===== src/rtl/gate_resp_misr.sv =====
// Response compactor: accepts VEC_COUNT words over valid/ready, folds them into a MISR
// and compares the final signature with exp_sig. Define RESP_XMASK_EN to add resp_mask.
module gate_resp_misr #(
  parameter int               RESP_W    = 5,
  parameter int               SIG_W     = 16,
  parameter int               VEC_COUNT = 512,
  parameter logic [SIG_W-1:0] POLY      = 16'h1021,
  parameter logic [SIG_W-1:0] SEED      = 16'h0000,
  localparam int              CNT_W     = $clog2(VEC_COUNT+1)
) (
  input  logic              clk,
  input  logic              rst_n,
  input  logic              start,
  input  logic              resp_valid,
  output logic              resp_ready,
  input  logic [RESP_W-1:0] resp_data,
`ifdef RESP_XMASK_EN
  input  logic [RESP_W-1:0] resp_mask,
`endif
  input  logic [SIG_W-1:0]  exp_sig,
  output logic              busy,
  output logic              done,
  output logic              pass,
  output logic [SIG_W-1:0]  signature,
  output logic [CNT_W-1:0]  vec_cnt
);

  typedef enum logic [1:0] {S_IDLE, S_RUN, S_CHECK, S_DONE} state_t;

  state_t             r_state, w_next;
  logic [SIG_W-1:0]   r_sig;
  logic [CNT_W-1:0]   r_cnt;
  logic               r_pass;
  logic               w_xfer, w_last, w_start;
  logic [RESP_W-1:0]  w_word;
  logic [SIG_W-1:0]   w_misr;

`ifdef RESP_XMASK_EN
  // Masked bits are forced to 0 so X/don't-care outputs cannot disturb the signature.
  assign w_word = resp_data & ~resp_mask;
`else
  assign w_word = resp_data;
`endif

  assign w_misr  = {r_sig[SIG_W-2:0], 1'b0} ^ (r_sig[SIG_W-1] ? POLY : '0) ^ SIG_W'(w_word);
  assign w_xfer  = resp_valid && (r_state == S_RUN);
  assign w_last  = w_xfer && (r_cnt == CNT_W'(VEC_COUNT-1));
  assign w_start = start && (r_state == S_IDLE || r_state == S_DONE);

  always_ff @(posedge clk) begin
    if (!rst_n) r_state <= S_IDLE;
    else        r_state <= w_next;
  end

  always_comb begin
    w_next = r_state;
    case (r_state)
      S_IDLE:  if (start) w_next = S_RUN;
      S_RUN:   if (w_last) w_next = S_CHECK;
      S_CHECK: w_next = S_DONE;
      S_DONE:  if (start) w_next = S_RUN;
      default: w_next = S_IDLE;
    endcase
  end

  always_ff @(posedge clk) begin
    if (!rst_n) begin
      r_sig  <= SEED;
      r_cnt  <= '0;
      r_pass <= 1'b0;
    end else if (w_start) begin
      r_sig  <= SEED;
      r_cnt  <= '0;
      r_pass <= 1'b0;
    end else if (w_xfer) begin
      r_sig  <= w_misr;
      r_cnt  <= r_cnt + CNT_W'(1);
    end else if (r_state == S_CHECK) begin
      r_pass <= (r_sig == exp_sig);
    end
  end

  // Handshake and status are pure decodes of the state register.
  always_comb begin
    resp_ready = (r_state == S_RUN);
    busy       = (r_state == S_RUN) || (r_state == S_CHECK);
    done       = (r_state == S_DONE);
  end

  assign pass      = r_pass;
  assign signature = r_sig;
  assign vec_cnt   = r_cnt;

endmodule


===== config.mk =====
export PLATFORM = ihp-sg13g2
export DESIGN_NAME = gate_resp_misr
export DESIGN_NICKNAME = d
export VERILOG_FILES = /design/src/rtl/gate_resp_misr.sv
export SDC_FILE = /design/constraint.sdc
export NUM_CORES = 1
export LEC_CHECK = 0
export ABC_CLOCK_PERIOD_IN_PS = 1960
export BUFFER_PORTS_ARGS = -buffer_cell sg13g2_buf_2
export CAP_MARGIN = 10
export CORE_MARGIN = 24
export CORE_UTILIZATION = 56
export DETAILED_ROUTE_END_ITERATION = 10
export PLACE_DENSITY = 0.89
export SYNTH_ARGS = -nofsm -noshare
export SYNTH_HDL_FRONTEND = slang
export SYNTH_SLANG_ARGS = --single-unit

===== constraint.sdc =====
create_clock -name clk -period 1.96 [get_ports clk]
set_clock_uncertainty 0.15 [all_clocks]
set_input_delay 0.294 -clock clk [delete_from_list [all_inputs] [get_ports clk]]
set_output_delay 0.294 -clock clk [all_outputs]
set_load 0.05 [all_outputs]

==> results.txt, run 1 <==
* Worst hold path stage count: 3
- Summed over all cells, the static leakage comes to 96.2 nW.
* Post-DP HPWL: 5010 µm
- Final setup viols: 0
- Synthesis handed over a netlist of 183 instances.
- Number of clock buffers inserted by TritonCTS: 9
- The count of final max-slew check failures was 0.
- Compound-Gate Fraction of Synth Area: 4.49%
- In this run the tool buffered the top-level ports with 54 buffer cells.
- Count of warnings emitted by yosys: 1
* Hold worst-path end: r_state[0]
* DRT Pass-1 Iters: 4
- The critical path is of the flop to flop type.
- The core region is 4930 µm².
* Number of antenna violations at the first check in global routing: 0
- Starting density of the core: 59.8%
* Storage cell area: 1420 µm²
- Crit-path max FO: 8
- Count of different cell masters after synthesis: 25
* Post-detailed-routing wire length: 6080 µm
* Sequential-to-total area share from yosys stat: 48.2%
- TritonCTS built the clock tree.
* Worst reg2reg startpoint: r_state[1]
- The run finished with clean final reports.
- 55 I/O pins were placed.
* Layout area overhead: 24.7%
- Final period utilization: 71.0%
- Tap Count: 0
- Floorplan die area: 14500 µm²
- Pin count of the biggest net entering global routing: 9
- At the end of the flow the core is filled with cells to 74.5%.
- Path depth of the worst reg2reg path: 5
* Sequential share of power: 66.5%
* Post-DR vias/cell: 4.97
* Cell internal power dissipation: 1.02 mW
* DRC violation count after routing: 0
- Once detail routing completed, the nets flagged for antenna violations numbered 0.
- Element type at the critical path end: flop
- Data on the critical path is required at its endpoint by 1.90 ns.
* Post-synthesis simple-gate area fraction: 22.6%
* Layout cell share with drive strength beyond 1: 24.7%
- Final hold viol count: 0
- Count of antenna diodes in the layout: 0
- Worst min-delay path category: input port to flop
- Post-route setup TNS: 0 ns
* Clock tree root buffer cell: sg13g2_buf_4
* Peak supply drop: 14.6 mV
* Launching element type of the critical path: flop
* Power spent charging and discharging nets: 0.208 mW
* Die Width: 121 µm
- Part of the total power dissipated in combinational logic: 7.9%
- Period minus WS final: 1.39 ns
* Multi-input combinational cell area: 1310 µm²
- In this run the most critical hold path is launched from rst_n.
- Largest family of logic cells by synthesized area: simple AND/OR/NAND/NOR gates
- At the end of the flow, the number of nets in the layout was 291.
- Last weighted congestion value of the routability-driven placer: 0.514
* DRC violation total after the first TritonRoute iteration: 77
- Number of instances resized during post-cts repair: 0
- The portion of synthesized area spent on multiplexers is 0.615%.
- The first global-routing pass estimated 9190 µm of wire.
* Clock-pin slew reported for the worst setup and hold paths after clock tree synthesis: 0.03 ns
- Final routed wire length divided by cell count: 22.8 µm
* DR vias: 1328
* Sum of overflow across all layers after global routing: 0
- In this run, post-CTS hold repair placed 0 buffers.
- Overall routing resource usage: 5.99%
* Worst-Skew Late Latency: 0.22 ns
* Number of max-fanout violations in the final report: 0
* Level count of the clock H-tree: 3
- Xor and xnor fraction of the mapped netlist area: 16.7%
* Number of clock sinks: 29
* Number of global-route vias before repair: 1413
- Chip Height: 121 µm
* Avg Cell Area, Syn: 16.1 µm²
- At the pin with the least slew margin, the transition time is 0.409 ns.
- No sink is reached through more buffers than the 2 on the longest clock path.
- Setup slack of the worst register-to-register path: 0.57 ns
- Worst-case headroom to the max-slew limit: 83.7%
- Flip-flop and latch count after synthesis: 29
- The initialized floorplan defines 18 standard-cell rows.
* Total of max-cap violations: 0
- In this run the cell area of the synthesized design comes to 2950 µm².
- Arrival time worst endpoint: 1.33 ns
- Once the clock tree was built, the setup fixing pass inserted 0 buffers.
* Layout fillers: 240
* Switching share of power: 17.0%
- Fmax: 719 MHz
- Power Density: 334 nW/µm²
- RSZ-0062 raised after global routing: false
- Capturing point of the worst reg2reg path: vec_cnt[2]
- Power share of the clock group: 25.6%
per-layer routing:
metal	GRT usage [%]	vias to the layer above	routed length (µm)
Metal5	0	-	1
Metal3	9.05	21	2580
Metal4	0.131	2	102
Metal2	15.6	567	3400
Metal1	-	738	-
worst max path at each step:
stage / from / to / depth (start not counted)
after floorplan: r_state[0] / pass / 5
after global placement: resp_valid / vec_cnt[3] / 6
after detailed placement: resp_valid / vec_cnt[6] / 6
after CTS: r_state[0] / vec_cnt[4] / 5
after global routing: r_state[0] / vec_cnt[2] / 5
final: r_state[1] / vec_cnt[2] / 5
kinds of logic after synthesis:
kind of cell	Yosys count
simple gates	79
xor+xnor	34
flops	29
buf+inv	25
compound gates	14
mux	1
other cells	1
cell usage in the layout, fill, tap and decap left out:
cell type / Yosys / layout
sg13g2_nor2_1: 29 / 29
sg13g2_a21oi_1: 11 / 11
sg13g2_xor2_1: 8 / 8
sg13g2_nor4_2: 2 / 2
sg13g2_nor2b_2: 1 / 1
sg13g2_nand2b_1: 2 / 2
sg13g2_nand3_1: 2 / 2
sg13g2_xnor2_1: 26 / 26
sg13g2_dfrbpq_1: 29 / 29
sg13g2_o21ai_1: 1 / 1
sg13g2_mux2_1: 1 / 1
sg13g2_buf_1: 10 / 8
sg13g2_buf_4: 2 / 9
sg13g2_nor4_1: 3 / 3
sg13g2_inv_1: 7 / 10
sg13g2_nand3b_1: 1 / 1
sg13g2_buf_2: 5 / 54
sg13g2_nand2_1: 23 / 23
sg13g2_and2_1: 2 / 2
sg13g2_a22oi_1: 1 / 1
sg13g2_nor3_1: 10 / 10
sg13g2_nand4_1: 4 / 4
sg13g2_tiehi: 1 / 29
sg13g2_a21o_1: 1 / 1
cell usage after synthesis (all sizes together):
cell type,number,share of area (%)
buf,18,5.8
nor4,5,2.6
nand3,2,0.62
and2,2,0.62
o21ai,1,0.31
xor2,8,3.9
nand2,23,5.7
nor2,29,7.1
inv,7,1.3
nor2b,1,0.43
a22oi,1,0.37
xnor2,26,13
a21oi,11,3.4
a21o,1,0.43
mux2,1,0.62
nand2b,2,0.62
nand3b,1,0.43
tiehi,1,0.25
nor3,10,3.1
dfrbpq,29,48
nand4,4,1.5
registers in the layout, summed over array words and instances (netlist names):
register,flops
pass,1
r_state,2
signature,16
vec_cnt,10
stage by stage:
| step | worst slack [ns] | instances | hold WS, ns | cell area (µm²) | power [mW] |
|---|---|---|---|---|---|
| global route | 0.449 | 267 | 0.0775 | 3680 | 1.27 |
| global placement | 0.544 | 255 | 0.166 | 3530 | 0.918 |
| floorplan | 0.576 | 211 | 0.148 | 3150 | 0.888 |
| detailed placement | 0.530 | 255 | 0.175 | 3530 | 0.920 |
| CTS | 0.545 | 267 | 0.0871 | 3680 | 1.23 |
| finish | 0.569 | 267 | 0.0924 | 3680 | 1.23 |
final cells by class:
| cell class | instances | area share, % |
|---|---|---|
| clock buffer | 9 | 3.55 |
| clock inverter | 3 | 0.444 |
| inverter | 7 | 1.04 |
| multi-input combinational | 128 | 35.7 |
| sequential | 29 | 38.6 |
| tie | 29 | 5.73 |
| timing repair buffer | 62 | 14.9 |
power groups by stage:
stage | Clock (mW) | Combinational (mW) | Sequential, mW
floorplan | 0 | 0.0559 | 0.832
CTS | 0.322 | 0.0962 | 0.816
global placement | 0 | 0.0932 | 0.824
global route | 0.350 | 0.106 | 0.816
detailed placement | 0 | 0.0954 | 0.825
finish | 0.315 | 0.0971 | 0.816
worst max-delay path, stage by stage, from the launching register on:
cell and delay [ns]:
sg13g2_dfrbpq_1 0.26, sg13g2_xor2_1 0.12, sg13g2_o21ai_1 0.28, sg13g2_buf_1 0.20, sg13g2_buf_1 0.19, sg13g2_nor2_1 0.08
(Power assumes the default switching activity.)
==> inputs of run 2 (changes only) <==
==> config.mk (replaced) <==
export PLATFORM = ihp-sg13g2
export DESIGN_NAME = gate_resp_misr
export DESIGN_NICKNAME = d
export VERILOG_FILES = /design/src/rtl/gate_resp_misr.sv
export SDC_FILE = /design/constraint.sdc
export NUM_CORES = 1
export LEC_CHECK = 0
export ABC_CLOCK_PERIOD_IN_PS = 1300
export BUFFER_PORTS_ARGS = -buffer_cell sg13g2_buf_2
export CAP_MARGIN = 10
export CORE_MARGIN = 24
export CORE_UTILIZATION = 52
export DETAILED_ROUTE_END_ITERATION = 10
export PLACE_DENSITY = 0.83
export SYNTH_ARGS = -nofsm -noshare
export SYNTH_HDL_FRONTEND = slang
export SYNTH_SLANG_ARGS = --single-unit
==> constraint.sdc (replaced) <==
create_clock -name clk -period 1.3 [get_ports clk]
set_clock_uncertainty 0.15 [all_clocks]
set_input_delay 0.195 -clock clk [delete_from_list [all_inputs] [get_ports clk]]
set_output_delay 0.195 -clock clk [all_outputs]
set_load 0.05 [all_outputs]
==> run 2 against run 1 <==
  * Cell count grew 1.9%
  * Flip-flop and latch count stayed put
  * Worst hold slack got worse by 0.083 ns
  * Non-clock buffer count up 5
  * Register-to-register slack got worse by 0.42 ns
  * Combinational power is 54% higher
  * Global-route usage is 0.58 points lower
  * Critical path depth rose by 1
  * Critical path type unchanged
  * Critical endpoint is now vec_cnt[1]
==> results.txt, run 2 (synthesized netlist as in run 1, its figures left out) <==
- Leakage component of the power: 122 nW (+27%)
- In this run the critical register-to-register path is captured at vec_cnt[1].
* Final period utilization: 88.6% (+18 points)
- The routed wire length on Metal4 was 11 µm (-89%).
* Final non-filler cell total: 272 (+1.9%)
- The number of gates resized after cts is 0 (unchanged).
- The most numerous cell type found on the critical path is sg13g2_nor2_1.
* Hold buffers post-CTS: 0 (unchanged)
* Type of the worst setup path: flop to flop
- Leaving out fill and tap cells, the most frequent cells in the layout are sg13g2_buf_2, sg13g2_nor2_1, sg13g2_tiehi.
- Number of max-fanout violations in the final report: 0 (unchanged)
- The starting utilization of the core area came to 54.8% (-5.0 points).
* Path depth of the worst reg2reg path: 6 (+1)
* Placement Rows: 19 (+1)
* Worst reg2reg startpoint: r_state[1]
* Floorplan die area: 15200 µm² (+4.6%)
- Overall routing resource usage: 5.41% (-0.58 points)
- Final routed wire length divided by cell count: 21.4 µm (-6.1%)
* Power Density: 498 nW/µm² (+49%)
* End point of the critical path: vec_cnt[1]
* DRC violation total after the first TritonRoute iteration: 63 (-18%)
- The maximum level of the CTS H-tree came to 3 (unchanged).
* Layout fillers: 263 (+9.6%)
* Arrival time worst endpoint: 1.10 ns (-0.23 ns)
- The stage delay of the slowest cell on the critical path came to 0.22 ns (-0.06 ns).
- The run finished with clean final reports.
* Placed insts: 260 (+2.0%)
* Sequence of cells on the critical path: nand3b_1 > buf_2 > buf_1 > nor2_1 > xnor2_1 > nor2_1
- The detailed-router iteration count before antenna repair was 4 (unchanged).
- DR vias: 1304 (-1.8%)
* Pins Over Slew Limit: 0 (unchanged)
- Worst-Margin Slew: 0.198 ns (-0.211 ns)
- The ratio of cells with drive above 1 in the final layout was 26.5% (+1.8 points).
* Setup slack of the worst register-to-register path: 0.15 ns (-0.42 ns)
- The vertical extent of the die was 123 µm (+2.3%).
- Count of antenna diodes in the layout: 0 (unchanged)
- Final setup viols: 0 (unchanged)
- The headroom to the max-slew limit came to 92.1% (+8.4 points).
* Number of clock buffers inserted by TritonCTS: 9 (unchanged)
* Number of buffers inserted to repair setup after CTS: 0 (unchanged)
- The DRC violation count after routing is 0 (unchanged).
- Fmax: 868 MHz (+21%)
* Number of buffer cells added on primary ports: 54 (unchanged)
- The final worst hold slack was 0.00922 ns (-0.0832 ns).
- Flip-flop count of the largest register after layout: 16 (unchanged)
* Number of clock sinks: 29 (unchanged)
- The HPWL reported at the end of detailed placement came to 4860 µm (-3.2%).
- Period minus WS final: 1.15 ns (-0.239 ns)
* Worst min-delay path category: input port to flop
- Among all stages on the critical path, the largest delay is contributed by sg13g2_dfrbpq_2.
* Number of antenna violations at the first check in global routing: 0 (unchanged)
* Clock tree root buffer cell: sg13g2_buf_4
- The remaining global-route overflow was 0 (unchanged).
- TritonCTS built the clock tree.
* Core box area: 5380 µm² (+9.1%)
* Worst-Skew Late Latency: 0.22 ns (about the same)
- Total of max-cap violations: 0 (unchanged)
* Final hold viol count: 0 (unchanged)
- RSZ-0062 raised after global routing: false
* Last weighted congestion value of the routability-driven placer: 0.519 (+0.89%)
- The maximum count of clock buffers along a single path was 2 (unchanged).
- Top-Level Pins: 55 (unchanged)
* Number of global-route vias before repair: 1381 (-2.3%)
* Post-DR vias/cell: 4.79 (-3.6%)
- The post-route Metal2 wirelength was 3510 µm (+3.4%).
- The residual antenna-violating net count after detailed routing came to 0 (unchanged).
* First-pass GRT wire length: 8940 µm (-2.7%)
* Post-detailed-routing wire length: 5810 µm (-4.3%)
- The most critical setup path has its startpoint at r_state[1].
- The routed length on Metal3 came to 2290 µm (-11%).
- The maximum ir drop on the vdd rail is 4.13 mV (-72%).
- The clock-pin slew reported for the worst setup and hold paths after clock tree synthesis was 0.04 ns (about the same).
- Die Width: 123 µm (+2.3%)
- The largest fanout on the critical path was 7 (-1).
- The number of well-tap cells placed is 0 (unchanged).
- Highest metal layer with signal wires: Metal4
* Data required, critical path: 1.25 ns (-0.65 ns)
- STA classifies the critical path endpoint as a flop.
- Hold path start: rst_n
- The post-layout net count came to 296 (+1.7%).
- Launching element type of the critical path: flop
- The area growth from synthesis to layout is 26.8%.
* Most frequent standard cell in the layout excluding fill and tap cells: sg13g2_buf_2
* Pin count of the biggest net entering global routing: 9 (unchanged)
## run 2: final cells by class
class	instances	area (µm²)	area share, %
flip-flops and latches	29	1420	38.1
repair buffers	67	606	16.2
inverters	7	38.1	1.02
tie cells	29	210	5.63
clock inverters	3	16.3	0.437
clock buffers	9	131	3.50
multi-input cells	128	1310	35.1
## run 2: worst min-delay path by stage
stage                               end  slack, ns  depth (start not counted)
after floorplan              r_state[0]       0.14                          2
after global placement    signature[13]       0.17                          2
after detailed placement  signature[11]       0.18                          2
after CTS                    r_state[1]      0.008                          3
after global routing         r_state[1]       0.01                          3
final                        r_state[1]      0.009                          3
## run 2: routing by layer
metal / global-route usage [%] / vias up
Metal4: 0 / 0
Metal5: 0 / -
Metal2: 15.2 / 548
Metal1: - / 748
Metal3: 7.44 / 8
## run 2: worst max-delay path, delay by kind of cell, from the launching register on
family | cells | cell delay [ns]
xor gates and xnor gates | 1 | 0.10
buffers and inverters | 2 | 0.25
DFF | 1 | 0.22
and+or+nand+nor | 3 | 0.32
## run 2: power by group
part	internal, mW	switching (mW)
combinational	0.0621	0.0875
sequential	1.22	0.0101
clock	0.259	0.221
total	1.54	0.318
## run 2: per-stage QoR
stage | worst slack, ns | TNS (ns) | total power [mW] | cell area [µm²] | utilization [%]
after detailed placement | 0.129 | 0 | 1.39 | 3590 | 66.8
after floorplan | -0.0225 | -0.0398 | 1.34 | 3160 | -
after CTS | 0.141 | 0 | 1.87 | 3740 | 69.5
after global routing | 0.0445 | 0 | 1.92 | 3740 | 69.5
after global placement | 0.139 | 0 | 1.39 | 3590 | 66.8
final | 0.148 | 0 | 1.86 | 3740 | 69.5
==> inputs of run 3 (changes only) <==
--- a/config.mk
+++ b/config.mk
@@ -12,6 +12,7 @@
 export CORE_UTILIZATION = 52
 export DETAILED_ROUTE_END_ITERATION = 10
 export PLACE_DENSITY = 0.83
+export REMOVE_ABC_BUFFERS = 1
 export SYNTH_ARGS = -nofsm -noshare
 export SYNTH_HDL_FRONTEND = slang
 export SYNTH_SLANG_ARGS = --single-unit
==> run 3 against run 2 <==
  * Flip-flop and latch count unchanged
  * Worst hold slack worse by 0.0032 ns
  * Cell count up 1.8%
  * Via count up 7.4%
  * Highest routed layer unchanged
  * Critical path type is now flop to output port
==> results.txt, run 3 (synthesized netlist as in run 1, its figures left out) <==
- Post-detailed-routing wire length: 6120 µm (+5.3%)
* Status: complete, no violations
- Worst-Margin Slew: 0.188 ns (-0.00980 ns)
- The cts-stage hold buffer count is 0 (unchanged).
* Fmax: 841 MHz (-3.2%)
* Number of clock sinks: 29 (unchanged)
* Launching element type of the critical path: flop
* Number of buffer cells added on primary ports: 54 (unchanged)
- Overall routing resource usage: 5.54% (+0.12 points)
- The number of top-level pins was 55 (unchanged).
- The detailed-route vias per instance is 5.05 (+5.4%).
- The number of flip-flops under the largest register name came to 16 (unchanged).
- Peak supply drop: 4.45 mV (+7.7%)
* Most frequent standard cell in the layout excluding fill and tap cells: sg13g2_buf_2
- Pins Over Slew Limit: 0 (unchanged)
- Post-placement cell area: 3570 µm² (-0.45%)
- Tightest hold margin: 0.00597 ns (-0.00325 ns)
- DRC violation count after routing: 0 (unchanged)
- The path with the worst hold slack has its endpoint at r_state[0].
* Buffer depth of the longest clock path: 2 (unchanged)
- Layout area overhead: 27.6%
- The post-layout net count was 301 (+1.7%).
- The final count of hold timing violations came to 0 (unchanged).
- The endpoint identified for the worst register-to-register timing path is signature[1].
- Number of nets with antenna violations after detailed routing: 0 (unchanged)
* Count of antenna diodes in the layout: 0 (unchanged)
- The width of the chip was 123 µm (unchanged).
* Floorplan die area: 15200 µm² (unchanged)
- The total setup violations reported at the end of the flow is 0 (unchanged).
- Pin count of the biggest net entering global routing: 9 (unchanged)
* Clock tree root buffer cell: sg13g2_buf_4
- Crit path launch: r_state[1]
- The remaining global-route overflow is 0 (unchanged).
- Layout fillers: 272 (+3.4%)
- Final routed wire length divided by cell count: 22.1 µm (+3.4%)
- The worst hold path belongs to the class input port to flop.
- The instance count along the most critical hold path came to 3 (unchanged).
- Worst reg2reg startpoint: r_state[1]
- DRT Pass-1 Iters: 4 (unchanged)
- The total power was 1.86 mW (+0.19%).
- Path depth of the worst reg2reg path: 5 (-1)
* Data required, critical path: 0.95 ns (-0.30 ns)
- Clock-pin slew reported for the worst setup and hold paths after clock tree synthesis: 0.04 ns (about the same)
- Number of antenna violations at the first check in global routing: 0 (unchanged)
* Layout cell share with drive strength beyond 1: 25.6% (-0.84 points)
- The number of global-route vias before repair is 1414 (+2.4%).
- Arrival time worst endpoint: 0.84 ns (-0.26 ns)
* Worst-case headroom to the max-slew limit: 92.5% (+0.39 points)
- First-pass GRT wire length: 9180 µm (+2.7%)
* Starting density of the core: 54.8% (unchanged)
- Finished layout cell area: 3760 µm² (+0.68%)
* Element type at the critical path end: output port
- Period minus WS final: 1.19 ns (+0.0379 ns)
- The cell area power density was 495 nW/µm² (-0.48%).
- The source-to-sink clock delay at the later pin of the worst-skew pair came to 0.22 ns (about the same).
* Tap Count: 0 (unchanged)
- TritonCTS clock tree: built
* Setup slack of the worst register-to-register path: 0.12 ns (-0.03 ns)
- The number of buffers added by the clock tree synthesis step came to 9 (unchanged).
* Type of the worst setup path: flop to output port
* RSZ-0062 raised after global routing: false
- Core box area: 5380 µm² (unchanged)
* Leakage component of the power: 119 nW (-2.2%)
* Total of max-cap violations: 0 (unchanged)
- Level count of the clock H-tree: 3 (unchanged)
* Crit-path max FO: 7 (unchanged)
- The via count of the routed design came to 1400 (+7.4%).
* Post-DP HPWL: 4920 µm (+1.3%)
* Last weighted congestion value of the routability-driven placer: 0.526 (+1.3%)
- The number of max-fanout violations in the final report was 0 (unchanged).
* Final period utilization: 91.5% (+2.9 points)
* Most used cells in the layout excluding fill and tap cells: sg13g2_buf_2, sg13g2_nor2_1, sg13g2_tiehi
- The final setup TNS came to 0 ns (unchanged).
- The number of DRC violations after detailed-routing iteration 0 came to 72 (+14%).
- The vertical extent of the die was 123 µm (unchanged).
* Hold path start: rst_n
- The site row count was 19 (unchanged).
[run 3: per-stage QoR]
| step | setup slack, ns | std cells | utilization, % |
|---|---|---|---|
| after floorplan | -0.600 | 193 | - |
| after global placement | 0.0695 | 261 | 66.5 |
| after detailed placement | 0.0377 | 261 | 66.5 |
| after CTS | 0.0232 | 273 | 69.2 |
| after global routing | 0.0218 | 277 | 70.0 |
| final | 0.111 | 277 | 70.0 |
[run 3: per-layer routing]
metal	vias to the layer above	track usage [%]	routed length, µm
Metal4	0	0	79
Metal5	-	0	0
Metal3	16	7.99	2530
Metal2	626	15.0	3510
Metal1	758	-	-
[run 3: timing repair]
action / CTS / global route
resized for setup: 0 / 3
setup buffers: 0 / 4
setup endpoints to repair: 0 / 23
[run 3: where the power goes]
group          switching, mW  total, mW  internal [mW]
registers             0.0101       1.23           1.22
clock network          0.222      0.481          0.259
logic                 0.0888      0.152         0.0629
[run 3: worst max path at each step]
stage	to	cells past startpoint
2_1_floorplan	pass	4
3_3_place_gp	signature[2]	5
3_5_place_dp	signature[1]	5
4_1_cts	signature[1]	5
5_1_grt	signature[1]	5
6_report	busy	3
[run 3: final cells by class]
class,count,area [µm²],area share (%)
Multi-Input combinational cell,128,1310,34.9
Timing Repair Buffer,72,631,16.8
Sequential cell,29,1420,37.8
Clock inverter,3,16.3,0.434
Inverter,7,38.1,1.01
Tie cell,29,210,5.59
Clock buffer,9,131,3.47
[run 3: worst max-delay path, cell delays in order, from the launching register on]
cell	delay, ns
sg13g2_dfrbpq_2	0.23
sg13g2_xor2_1	0.15
sg13g2_buf_1	0.10
sg13g2_buf_2	0.15
